## src/rtl/alu_iter.sv

```systemverilog
// Clocked ALU: simple ops register at the accept edge (latency 1); MUL/DIV iterate WIDTH steps (latency WIDTH+1).
// in_ready is high only in IDLE; in_valid presented during CALC is ignored and must be held upstream.
module alu_iter #(
    parameter int WIDTH = 16,
    parameter int CNT_W = 5
) (
    input  logic             clk,
    input  logic             reset,
    input  logic             in_valid,
    output logic             in_ready,
    input  logic [WIDTH-1:0] A,
    input  logic [WIDTH-1:0] B,
    input  logic             Cin,
    input  logic [3:0]       OP,
    output logic             out_valid,
    output logic [WIDTH-1:0] C,
    output logic             Cout,
    output logic             Zero,
    output logic             div_zero,
    output logic             op_err
);

    localparam logic [3:0] OP_ADD  = 4'd0;
    localparam logic [3:0] OP_SUB  = 4'd1;
    localparam logic [3:0] OP_AND  = 4'd2;
    localparam logic [3:0] OP_ORR  = 4'd3;
    localparam logic [3:0] OP_NOT  = 4'd4;
    localparam logic [3:0] OP_TCP  = 4'd5;
    localparam logic [3:0] OP_SHL  = 4'd6;
    localparam logic [3:0] OP_SHR  = 4'd7;
    localparam logic [3:0] OP_ID   = 4'd8;
    localparam logic [3:0] OP_LHI  = 4'd9;
    localparam logic [3:0] OP_MULL = 4'd10;
    localparam logic [3:0] OP_MULH = 4'd11;
    localparam logic [3:0] OP_DIVU = 4'd12;
    localparam logic [3:0] OP_REMU = 4'd13;

    typedef enum logic {S_IDLE, S_CALC} state_t;

    state_t             state_q, state_d;
    logic [CNT_W-1:0]   cnt_q, cnt_d;
    logic [WIDTH-1:0]   acc_q, acc_d;
    logic [WIDTH-1:0]   lo_q, lo_d;
    logic [WIDTH-1:0]   a_q, a_d;
    logic [WIDTH-1:0]   b_q, b_d;
    logic [3:0]         op_q, op_d;
    logic [WIDTH-1:0]   c_q, c_d;
    logic               cout_q, cout_d;
    logic               zero_q, zero_d;
    logic               dz_q, dz_d;
    logic               oe_q, oe_d;
    logic               ov_q, ov_d;

    logic [WIDTH:0]     add_sum, sub_dif;
    logic [WIDTH-1:0]   simple_c;
    logic               simple_cout, simple_err;
    logic               in_is_iter;

    logic [WIDTH:0]     mul_sum;
    logic [WIDTH-1:0]   mul_acc, mul_lo;
    logic [WIDTH:0]     div_sh;
    logic [WIDTH-1:0]   div_sub, div_acc, div_lo;
    logic               div_geq, is_div, b_zero;

    assign add_sum = {1'b0, A} + {1'b0, B} + {{WIDTH{1'b0}}, Cin};
    assign sub_dif = {1'b0, A} - {1'b0, B} - {{WIDTH{1'b0}}, Cin};
    assign in_is_iter = (OP == OP_MULL) || (OP == OP_MULH) || (OP == OP_DIVU) || (OP == OP_REMU);

    always_comb begin
        simple_c    = '0;
        simple_cout = 1'b0;
        simple_err  = 1'b0;
        case (OP)
            OP_ADD: begin simple_c = add_sum[WIDTH-1:0]; simple_cout = add_sum[WIDTH]; end
            OP_SUB: begin simple_c = sub_dif[WIDTH-1:0]; simple_cout = sub_dif[WIDTH]; end
            OP_AND: simple_c = A & B;
            OP_ORR: simple_c = A | B;
            OP_NOT: simple_c = ~A;
            OP_TCP: simple_c = ~A + WIDTH'(1);
            OP_SHL: simple_c = {A[WIDTH-2:0], 1'b0};
            OP_SHR: simple_c = {A[WIDTH-1], A[WIDTH-1:1]};
            OP_ID:  simple_c = A;
            OP_LHI: simple_c = {B[WIDTH/2-1:0], {(WIDTH/2){1'b0}}};
            default: begin simple_c = '0; simple_cout = 1'b1; simple_err = 1'b1; end
        endcase
    end

    // Multiply: {acc, lo} shifts right, adding B into acc when the multiplier LSB is set.
    assign mul_sum = {1'b0, acc_q} + (lo_q[0] ? {1'b0, b_q} : {(WIDTH+1){1'b0}});
    assign mul_acc = mul_sum[WIDTH:1];
    assign mul_lo  = {mul_sum[0], lo_q[WIDTH-1:1]};

    // Divide: restoring; the remainder after a subtract is below B so WIDTH bits suffice.
    assign div_sh  = {acc_q, lo_q[WIDTH-1]};
    assign div_geq = div_sh >= {1'b0, b_q};
    assign div_sub = div_sh[WIDTH-1:0] - b_q;
    assign div_acc = div_geq ? div_sub : div_sh[WIDTH-1:0];
    assign div_lo  = {lo_q[WIDTH-2:0], div_geq};

    assign is_div = (op_q == OP_DIVU) || (op_q == OP_REMU);
    assign b_zero = (b_q == '0);

    always_comb begin
        state_d = state_q;
        cnt_d   = cnt_q;
        acc_d   = acc_q;
        lo_d    = lo_q;
        a_d     = a_q;
        b_d     = b_q;
        op_d    = op_q;
        c_d     = c_q;
        cout_d  = cout_q;
        zero_d  = zero_q;
        dz_d    = dz_q;
        oe_d    = oe_q;
        ov_d    = 1'b0;
        case (state_q)
            S_IDLE: begin
                if (in_valid) begin
                    dz_d = 1'b0;
                    if (in_is_iter) begin
                        state_d = S_CALC;
                        cnt_d   = '0;
                        acc_d   = '0;
                        lo_d    = A;
                        a_d     = A;
                        b_d     = B;
                        op_d    = OP;
                        oe_d    = 1'b0;
                    end else begin
                        c_d    = simple_c;
                        cout_d = simple_cout;
                        zero_d = (A == B);
                        oe_d   = simple_err;
                        ov_d   = 1'b1;
                    end
                end
            end
            S_CALC: begin
                acc_d = is_div ? div_acc : mul_acc;
                lo_d  = is_div ? div_lo : mul_lo;
                cnt_d = cnt_q + CNT_W'(1);
                if (cnt_q == CNT_W'(WIDTH - 1)) begin
                    state_d = S_IDLE;
                    cnt_d   = '0;
                    ov_d    = 1'b1;
                    cout_d  = 1'b0;
                    zero_d  = (a_q == b_q);
                    dz_d    = is_div && b_zero;
                    case (op_q)
                        OP_MULL: c_d = mul_lo;
                        OP_MULH: c_d = mul_acc;
                        OP_DIVU: c_d = b_zero ? {WIDTH{1'b1}} : div_lo;
                        OP_REMU: c_d = b_zero ? a_q : div_acc;
                        default: c_d = '0;
                    endcase
                end
            end
            default: state_d = S_IDLE;
        endcase
    end

    always_ff @(posedge clk) begin
        if (reset) begin
            state_q <= S_IDLE;
            cnt_q   <= '0;
            acc_q   <= '0;
            lo_q    <= '0;
            a_q     <= '0;
            b_q     <= '0;
            op_q    <= '0;
            c_q     <= '0;
            cout_q  <= 1'b0;
            zero_q  <= 1'b0;
            dz_q    <= 1'b0;
            oe_q    <= 1'b0;
            ov_q    <= 1'b0;
        end else begin
            state_q <= state_d;
            cnt_q   <= cnt_d;
            acc_q   <= acc_d;
            lo_q    <= lo_d;
            a_q     <= a_d;
            b_q     <= b_d;
            op_q    <= op_d;
            c_q     <= c_d;
            cout_q  <= cout_d;
            zero_q  <= zero_d;
            dz_q    <= dz_d;
            oe_q    <= oe_d;
            ov_q    <= ov_d;
        end
    end

    assign in_ready  = (state_q == S_IDLE);
    assign out_valid = ov_q;
    assign C         = c_q;
    assign Cout      = cout_q;
    assign Zero      = zero_q;
    assign div_zero  = dz_q;
    assign op_err    = oe_q;

endmodule

```

## config.mk

```make
export PLATFORM = asap7
export DESIGN_NAME = alu_iter
export DESIGN_NICKNAME = d
export VERILOG_FILES = /design/src/rtl/alu_iter.sv
export SDC_FILE = /design/constraint.sdc
export NUM_CORES = 1
export LEC_CHECK = 0
export BUFFER_PORTS_ARGS = -buffer_cell BUFx2_ASAP7_75t_R
export CELL_PAD_IN_SITES_DETAIL_PLACEMENT = 0
export CELL_PAD_IN_SITES_GLOBAL_PLACEMENT = 1
export CORE_MARGIN = 0.75
export CORE_UTILIZATION = 25
export CORNER = WC
export CTS_CLUSTER_SIZE = 14
export DETAILED_ROUTE_END_ITERATION = 12
export GPL_TIMING_DRIVEN = 1
export PLACE_DENSITY = 0.57
export SYNTH_ARGS = -nofsm -noshare
export SYNTH_HDL_FRONTEND = slang
export SYNTH_SLANG_ARGS = --single-unit
```

## constraint.sdc

```tcl
# times in ps, capacitances in fF
create_clock -name clk -period 1650 [get_ports clk]
set_clock_uncertainty 15 [all_clocks]
set_input_delay 247.5 -clock clk [delete_from_list [all_inputs] [get_ports clk]]
set_output_delay 247.5 -clock clk [all_outputs]
set_load 2 [all_outputs]
```

; ---- Word level (Yosys, flattened, before mapping)
; Cells that the tools add are included.
[word_totals]
output_inout_bits = 22
register_bits = 95
[classes]
addsub = 8
reduce_logical = 14
order_cmp = 1
muxes = 44
eq_ne = 24
n_bitwise = 4
[op_table]
columns = cell, n
row1 = $mux W16, 13
row2 = $pmux W16 S10, 1
row3 = $pmux W16 S2, 3
row4 = $pmux W16 S4, 1
row5 = $eq A4 B4 Y1 const B, 10
row6 = $add A16 B16 Y17, 2
row7 = $eq A16 B16 Y1, 2
row8 = $add A17 B1 Y17, 1
row9 = $ge A17 B16 Y1, 1
row10 = $sub A16 B16 Y17, 1
row11 = $sub A17 B1 Y17, 1
row12 = $add A16 B1 Y16 const B, 1
row13 = $and A16 B16 Y16, 1
row14 = $eq A4 B3 Y1 const B, 4
row15 = $logic_not A16 Y1, 1
row16 = $mux W1, 16
row17 = $not A16 Y16, 1
row18 = $or A16 B16 Y16, 1
row19 = $sub A16 B16 Y16, 1
row20 = $mux W5, 3
row21 = $pmux W1 S2, 5
row22 = $pmux W5 S2, 1
row23 = $reduce_or A10 Y1, 1
row24 = $eq A4 B2 Y1 const B, 2
row25 = other kinds (13), 21

; ---- Depth between registers and ports, before layout
; Gate-level depths: netlist of run 1.
[logic_depth]
depth_word = 7
depth_mapped = 17
ltp_nobuf = 14

; ---- Worst setup path after synthesis of run 1
; No wires, ideal clock.
[synth_timing]
kind = input port to flip-flop
startpoint = input port A[0]
endpoint = register c_q[15], in the netlist C[15]
setup_time_ps = 9.2
stages = 15
arrival_ps = 856.8
path_slack_ps = 769.1
path_buffers = 1
path_cell_list = BUFx2 -> INVx1 -> FAx1 -> INVx1 -> FAx1 -> INVx1 -> MAJx2 -> AO221x1 -> AOI221x1 -> AO221x1 -> AO21x1 -> AOI21x1 -> XNOR2x2 -> AO222x2 -> OA21x2
[synth_between]
elab_chain_len = 6
word_cells_on_any_way = 10
cone_classes = 5 x add/sub / 4 x mux / 1 x bitwise
[synth_lines]
columns = item, line
row1 = from (decl), 11  ; input logic [WIDTH-1:0] A,
row2 = $sub A16 B16 Y17 (tied with other cells), 66  ; assign sub_dif = {1'b0, A} - {1'b0, B} - {{WIDTH{1'b0}}, Cin};
row3 = $sub A17 B1 Y17 (tied with other cells), 66
row4 = $pmux W16 S10 (*), 73  ; case (OP)
row5 = $mux W16 (*), 121  ; if (in_is_iter) begin
row6 = $mux W16 (*), 119  ; if (in_valid) begin
row7 = $pmux W16 S2 (*), 117  ; case (state_q)
row8 = to (signal assigned), 172  ; c_q <= '0;
row9 = to (signal assigned), 186  ; c_q <= c_d;
row10 = to (decl), 47  ; logic [WIDTH-1:0] c_q, c_d;
; Every way passes the cells marked *; elsewhere a longest branch is shown, timed or not. The select of a mux whose other input is x is not followed.
; A chain may end at the register's enable or synchronous reset.

; ---- Worst setup path after layout of run 1
; Ends and elaborated chain as after synthesis.

==> results of run 1 <==
[final cells by class]
cell class | count | share of cell area, %
multi-input combinational | 1104 | 72.16
timing repair buffer | 74 | 3.132
clock buffer | 16 | 1.781
sequential | 95 | 16.06
tap | 241 | 4.069
inverter | 110 | 2.803
[registers in the layout, indices dropped and copies added, names as in the netlist]
signal     flops
out_valid      1
cnt_q          5
Cout           1
div_zero       1
b_q           16
op_err         1
lo_q          16
a_q           16
op_q           4
acc_q         16
Zero           1
state_q        1
C             16
[placed cells by master (no fill, tap or decap), types with 8 or more instances in the layout]
| master | synthesis | final |
|---|---|---|
| MAJx2 | 29 | 29 |
| AO32x1 | 28 | 28 |
| AO221x1 | 35 | 35 |
| OA22x2 | 8 | 8 |
| XNOR2x2 | 84 | 84 |
| NAND2x1 | 69 | 69 |
| AO22x1 | 15 | 15 |
| OA21x2 | 80 | 80 |
| AO222x2 | 10 | 10 |
| DFFHQNx1 | 95 | 93 |
| AOI21x1 | 17 | 17 |
| OR5x1 | 8 | 8 |
| OR2x2 | 42 | 42 |
| AO21x1 | 156 | 155 |
| OA211x2 | 71 | 71 |
| AND4x1 | 12 | 12 |
| XOR2x2 | 52 | 52 |
| OAI21x1 | 27 | 27 |
| BUFx2 | 168 | 76 |
| BUFx8 | 0 | 9 |
| NOR2x1 | 62 | 62 |
| AND2x2 | 106 | 106 |
| OR3x1 | 40 | 40 |
| OR4x1 | 23 | 23 |
| AND3x1 | 58 | 58 |
| OA222x2 | 16 | 16 |
| INVx1 | 110 | 108 |
[cell families (layout without fill, tap and decap cells)]
kind of cell	count (synthesis)	after routing	synth area share, %
buf+inv	279	200	10.12
xor+xnor	137	137	12.97
compound gates	500	500	34.39
simple gates	431	431	23.08
flops	95	95	16.35
fa+ha+maj	36	36	3.089
[metrics by stage]
| stage | utilization [%] | hold WS [ps] | setup WS, ps | instances | total power, µW |
|---|---|---|---|---|---|
| 6_report | 25.60 | 73.17 | 777.1 | 1640 | 188.3 |
| 3_3_place_gp | 25.14 | 74.59 | 690.8 | 1624 | 140.5 |
| 3_5_place_dp | 25.14 | 76.66 | 689.7 | 1624 | 140.5 |
| 4_1_cts | 25.60 | 76.96 | 778.6 | 1640 | 188.4 |
| 2_1_floorplan | - | 59.32 | 769.1 | 1478 | 130.5 |
| 5_1_grt | 25.60 | 80.71 | 751.7 | 1640 | 193.7 |
[worst min-delay path by stage]
stage                 to  slack, ps  depth (start not counted)
floorplan           C[8]         59                          1
global placement    Zero         75                          1
detailed placement  Zero         77                          1
CTS                 Zero         77                          1
global route        Zero         81                          1
finish              Zero         73                          1
[where the power goes]
part | total [µW] | switching (µW) | leakage, µW | internal [µW]
Clock | 49.4 | 20.0 | 0.0608 | 29.3
Sequential | 60.9 | 3.51 | 0.248 | 57.1
Combinational | 78.0 | 38.2 | 1.88 | 37.9
Total | 188 | 61.8 | 2.19 | 124
[metal layers]
| metal | share of wire, % | track usage (%) |
|---|---|---|
| M2 | 41 | 19.14 |
| M3 | 50 | 16.93 |
| M4 | 6.3 | 1.396 |
| M5 | 2.1 | 1.467 |
| M6 | 0 | 0 |
| M7 | 0 | 0 |
==> impl_metrics.tcl, run 1 <==
set metrics [dict create \
    async_reset_ff_share_pct 0 \
    vias 13800 \
    wl_per_cell_um 3.195 \
    power.leakage_uw 2.186 \
    drive_gt1_share_pct 43.46 \
    wirelength_um 5239 \
    r2r_setup_slack_ps 819 \
    drv_slew 0 \
    syn_nets 1525 \
    clock-root-buffer "BUFx8" \
    ys_warn_count 1 \
    startpoint_type "input port" \
    ys_ff_latch 95 \
    critical_path_depth 15 \
    syn_to_final_growth_pct 1.919 \
    coreArea_um2 674.6 \
    n_antenna_cell 0 \
    hp-class "register to register" \
    synth-seq-area-share_pct 16.35 \
    maxCapViolCount 0 \
    wl_m2_um 2167 \
    period_share_pct 52.90 \
    syn_inst 1478 \
    status "complete, no violations" \
    clk_pin_slew_ps 28 \
    register_area_um2 27.73 \
    placed_cell_area_um2 169.6 \
    rows 96 \
    cts_max_level 3 \
    critPathMostFrequentCell "INVx1" \
    drt-initial-drc-count 232 \
    die_x_um 27.54 \
    dieArea_um2 758.2 \
    grt_setup_unrepaired "no" \
    route.m3.wl_um 2629 \
    start_util_pct 25.12 \
    cp_top_family "compound AO/OA/AOI/OAI gates" \
    powerDensity_nw_per_um2 1091 \
    place_congestion 0.5738 \
    setup_viol 0 \
    syn_avg_cell_area_um2 0.1147 \
    worstSetupStartpoint "A[0]" \
    dpl.hpwl_um 4063 \
    endpoint_kind "register" \
    synth_commonest_cells "BUFx2, AO21x1, INVx1" \
    slew_headroom_pct 27.18 \
    r2r-start "b_q[9]" \
    yosysMostFrequentCell "BUFx2" \
    multi_input_area_um2 124.6 \
    final_nets 1441 \
    grt_usage_pct 8.074 \
    clk_path_buf_depth 2 \
    die_h_um 27.54 \
    cts.sinks 95 \
    synth_top_area_cell "DFFHQNx1" \
    syn_area_um2 169.5 \
    cp.buffers_inverters 4 \
    ant_nets 0 \
    final_hold_viol_count 0 \
    drc 0 \
    drtPass1Iterations 4 \
    fin_tns_setup_ps 0 \
    n_fill_cell 3057 \
    clk_latency_ps 83 \
    worst_r2r_endpoint "C[13]" \
    cts_resized 0 \
    vdd_drop_max_uv 443.6 \
    crit_slowest_cell "FAx1" \
    cts_tree "built" \
    r2r_cells 10 \
    fin_crit_ps 872.9 \
    grt_pass1_vias 11850 \
    clock.fmax_mhz 1146 \
    m4_length_um 332 \
    design_area_um2 172.7 \
    yosysTopAreaCellShare_pct 16.35 \
    yosysUniqueCellTypes 39 \
    io_pins 62 \
    crit_required_ps 1710 \
    hold_path.startpoint "Zero" \
    synthTopCellsByArea "DFFHQNx1, AO21x1, XNOR2x2, BUFx2, AND2x2" \
    grt_start_max_net_pins 41 \
    grt.overflow.total 0 \
    critPathMaxStageDelay_ps 61 \
    cts_hold_buffers 0 \
    worstSetupPathType "input port to register" \
    grt_pass1_wl_um 7505 \
    ys.flop_type "DFFHQNx1" \
    portBuffers 61 \
    postCtsSetupBuffers 0 \
    via_per_inst 8.416 \
    numCtsBuffers 9 \
    crit_chain "BUFx2 -> INVx1 -> FAx1 -> INVx1 -> FAx1 -> INVx1 -> MAJx2 -> AO221x1 -> AOI221x1 -> AO221x1 -> AO21x1 -> AOI21x1 -> XNOR2x2 -> AO222x2 -> OA21x2" \
    cp-endpoint "C[15]" \
    critPathArrivalTime_ps 933 \
    crit_fanout 11 \
    worst_slew_pin_slew_ps 233.0 \
]
Power figures use the tool's default switching activity.
==> run 2, diff against run 1 <==
Settings changed: PLACE_DENSITY 0.57 to 0.59.
Clock period 1650 ps to 744 ps, I/O delays scaled along.
==> run 2 against run 1 <==
Power up 120%; largest cell class unchanged; wire length rose by 3.1%; critical endpoint is now C[7]; final area increased by 3.8%; critical path type is now register to register; largest power group unchanged.
==> impl_metrics.tcl, run 2 (synthesized netlist as in run 1, its figures left out) <==
set metrics [dict create \
    cts_max_level 3 \
    start_util_pct 25.12 \
    cts.sinks 95 \
    numCtsBuffers 9 \
    wirelength_um 5403 \
    io_pins 62 \
    report.power.total_uw 414.1 \
    vias 14270 \
    drc 0 \
    worstSetupPathType "register to register" \
    critPathArrivalTime_ps 746 \
    drt-initial-drc-count 361 \
    grt_start_max_net_pins 45 \
    grt_pass1_wl_um 7741 \
    fin_crit_ps 701.1 \
    die_x_um 27.54 \
    final_nets 1527 \
    die_h_um 27.54 \
    cts_hold_buffers 0 \
    grt_pass1_vias 12280 \
    drtPass1Iterations 4 \
    portBuffers 61 \
    final_hold_viol_count 0 \
    period_share_pct 94.24 \
    grt_setup_unrepaired "no" \
    wl_m2_um 2217 \
    hold_ws_ps 66.31 \
    hp-class "input port to register" \
    maxCapViolCount 0 \
    place_ws_ps 4.282 \
    m4_length_um 404 \
    power.leakage_uw 2.295 \
    drv_slew 0 \
    dp_cells 1710 \
    clock.fmax_mhz 1426 \
    worstSetupStartpoint "acc_q[0]" \
    worst_slew_pin_slew_ps 210.5 \
    setup_slack_ps 42.89 \
    cts_resized 0 \
    grt.overflow.total 0 \
    n_antenna_cell 0 \
    fin_tns_setup_ps 0 \
    postCtsSetupBuffers 0 \
    ant_nets 0 \
    dpl.hpwl_um 4280 \
    slew_headroom_pct 34.20 \
    dieArea_um2 758.2 \
    endpoint_kind "register" \
    wl_per_cell_um 3.130 \
    clk_path_buf_depth 2 \
    layout_commonest_cell "AO21x1" \
    place_congestion 0.5993 \
    cts_tree "built" \
    r2r-start "acc_q[0]" \
    r2r_setup_slack_ps 43 \
    mostFrequentLayoutCells "AO21x1, BUFx2, INVx1" \
    startpoint_type "register" \
    setup_viol 0 \
    instances_no_fill 1726 \
    vdd_drop_max_uv 845.8 \
    status "complete, no violations" \
    clk_pin_slew_ps 30 \
    clock-root-buffer "BUFx8" \
    hold_path.startpoint "reset" \
    crit_required_ps 789 \
    grt_usage_pct 8.327 \
    drive_gt1_share_pct 46.80 \
    rows 96 \
    clk_latency_ps 84 \
    syn_to_final_growth_pct 5.774 \
    via_per_inst 8.270 \
    crit_fanout 8 \
    powerDensity_nw_per_um2 2310 \
    coreArea_um2 674.6 \
    route.m3.wl_um 2704 \
]
[run 2: critical path, stage by stage (launching register included)]
cell	delay (ps)
DFFHQNx1	109
INVx1	53
AO211x2	60
AO221x1	48
AO211x2	50
AND4x1	69
BUFx2	58
OA21x2	42
XNOR2x2	59
OA21x2	38
OA211x2	52
OAI22x1	23
[run 2: stage by stage]
step / utilization [%] / area [µm²]
2_1_floorplan: - / 170.1
3_3_place_gp: 26.10 / 176.1
3_5_place_dp: 26.10 / 176.1
4_1_cts: 26.57 / 179.2
5_1_grt: 26.57 / 179.2
6_report: 26.57 / 179.2
[run 2: power by group]
part	switching, µW	leakage [µW]	internal [µW]	total (µW)
Combinational	90.1	1.99	88.7	181
Clock	49.9	0.0526	50.8	101
Sequential	5.69	0.248	127	133
[run 2: routing by layer]
| metal | track usage (%) | vias to the layer above | part of all wire, % |
|---|---|---|---|
| M1 | - | 5221 | - |
| M2 | 19.76 | 8170 | 41 |
| M3 | 17.48 | 806 | 50 |
| M4 | 1.700 | 77 | 7.5 |
| M5 | 1.210 | 0 | 1.4 |
| M6 | 0 | 0 | 0 |
| M7 | 0 | - | 0 |
[run 2: area by class of cell]
class / instances / area, µm²
fill: 3136 / 495.4
multi-input combinational: 1104 / 124.6
sequential: 95 / 27.73
timing repair buffer: 160 / 11.85
tap: 241 / 7.028
inverter: 110 / 4.855
clock buffer: 11 / 2.216
clock inverter: 5 / 0.9331
[run 2: path summary, 6_finish.rpt]
check                  end  depth (start not counted)
setup / recovery      C[7]                         11
setup reg to reg      C[7]                         11
hold / removal    div_zero                          2
hold reg to reg       Zero                          1
==> run 3, diff against run 2 <==
Settings changed: GPL_TIMING_DRIVEN 1 to 0, REMOVE_ABC_BUFFERS set to 1.
==> run 3 against run 2 <==
Via count is 1.8% lower; first-iteration DRC count is 11% lower; combinational power hardly changed; sequential share of layout area is 0.31 points higher; fmax is 3.9% lower; final cell count is 3.5% lower.
==> impl_metrics.tcl, run 3 (synthesized netlist as in run 1, its figures left out) <==
set metrics [dict create \
    final_hold_viol_count 0 \
    die_x_um 27.54 \
    io_pins 62 \
    register_area_um2 27.86 \
    layout_commonest_cell "AO21x1" \
    maxCapViolCount 0 \
    rows 96 \
    grt.overflow.total 0 \
    cts.sinks 95 \
    endpoint_kind "register" \
    critPathMaxStageDelay_ps 62 \
    grt_pass1_vias 12190 \
    crit_fanout 11 \
    portBuffers 61 \
    power.leakage_uw 2.299 \
    drv_slew 0 \
    vdd_drop_max_uv 831.2 \
    numCtsBuffers 9 \
    slew_headroom_pct 33.78 \
    worstSetupPathType "input port to register" \
    power_switching_uw 138.2 \
    die_h_um 27.54 \
    drc 0 \
    critPathArrivalTime_ps 792 \
    startpoint_type "input port" \
    drive_gt1_share_pct 45.40 \
    pwr-share-comb_pct 45.1 \
    p_int_uw 255.4 \
    multi_input_area_um2 124.8 \
    n_antenna_cell 0 \
    grt_setup_unrepaired "no" \
    dpl.hpwl_um 4014 \
    final_nets 1467 \
    setup_slack_ps 14.49 \
    via_per_inst 8.415 \
    powerDensity_nw_per_um2 2243 \
    clk_pin_slew_ps 28 \
    start_util_pct 25.12 \
    grt_start_max_net_pins 43 \
    cp_top_family "compound AO/OA/AOI/OAI gates" \
    cts_hold_buffers 0 \
    grt_usage_pct 7.932 \
    coreArea_um2 674.6 \
    grt_pass1_wl_um 7398 \
    report.power.total_uw 396.0 \
    setup_viol 0 \
    mostFrequentLayoutCells "AO21x1, INVx1, AND2x2" \
    syn_to_final_growth_pct 4.164 \
    n_fill_cell 3087 \
    clock.fmax_mhz 1371 \
    place_congestion 0.5892 \
    clock-root-buffer "BUFx8" \
    crit_required_ps 806 \
    cts_max_level 3 \
    wirelength_um 5156 \
    dieArea_um2 758.2 \
    fin_tns_setup_ps 0 \
    fin_util_pct 26.16 \
    drt-initial-drc-count 322 \
    clk_latency_ps 83 \
    place_ws_ps -120.9 \
    wl_per_cell_um 3.095 \
    period_share_pct 98.05 \
    clkPwrFrac_pct 20.8 \
    seq_power_share_pct 34.0 \
    cts_tree "built" \
    cp.buffers_inverters 4 \
    drtPass1Iterations 5 \
    hp-class "register to register" \
    crit_chain "BUFx2 -> INVx2 -> FAx1 -> INVx1 -> FAx1 -> INVx1 -> MAJx2 -> AO221x1 -> AOI221x1 -> AO221x1 -> AO21x1 -> AOI21x1 -> XNOR2x2 -> AO222x2 -> OA21x2" \
    hold_ws_ps 63.54 \
    crit_slowest_cell "AO221x1" \
    worst_slew_pin_slew_ps 211.9 \
    status "complete, no violations" \
    vias 14020 \
    switching_share_pct 34.91 \
    ant_nets 0 \
    fin_crit_ps 729.5 \
    clk_path_buf_depth 2 \
]
run 3: changes by cell type in the layout (fill, tap and decap cells not counted), sizes merged:
| cell | previous run | this run |
|---|---|---|
| BUF | 171 | 113 |
| CKINVDC | 2 | 0 |
run 3: path summary, 6_finish.rpt:
| kind | from | to | slack [ps] | cells after the start |
|---|---|---|---|---|
| worst max-delay path | A[0] | C[15] | 14 | 15 |
| worst min-delay path | C[8] | C[8] | 64 | 1 |
| worst max register to register | b_q[0] | acc_q[14] | 15 | 12 |
| worst min register to register | C[8] | C[8] | 64 | 1 |
run 3: layer usage:
metal	wire [µm]	part of all wire, %	GRT usage, %
M7	0	0	0
M6	0	0	0
M5	100	1.9	1.636
M4	365	7.1	1.371
M3	2597	50	16.78
M2	2092	41	18.45
run 3: area by class of cell:
type / instances / area share, %
clock inverters: 3 / 0.1404
clock buffers: 13 / 1.082
multi-input cells: 1104 / 70.70
inverters: 110 / 2.759
flip-flops and latches: 95 / 15.78
well taps: 241 / 3.981
repair buffers: 100 / 5.551
run 3: repair_timing:
action,in CTS,in global routing
setup buffers,6,9
pin swaps,2,4
resized for setup,11,3
cloned,0,0
setup endpoints to repair,25,6
run 3: stage by stage:
step                area (µm²)  instances
finish                   176.5       1666
global route             176.5       1666
CTS                      175.8       1657
detailed placement       172.9       1635
global placement         168.6       1611
floorplan                157.1       1309
run 3: power by group through the flow:
stage	combinational, µW	sequential [µW]	clock [µW]
6_report	179	135	82.5
2_1_floorplan	134	138	0
4_1_cts	177	135	83.5
3_3_place_gp	169	140	0
5_1_grt	186	135	86.8
3_5_place_dp	175	139	0
run 3: worst register-to-register path: cells and delay by family (launching register included):
kind            cells  stage delay, ps
fa+ha+maj           3             144
simple gates        4             220
flops               1              91
buf+inv             1              39
compound gates      3             145
xor+xnor            1              55
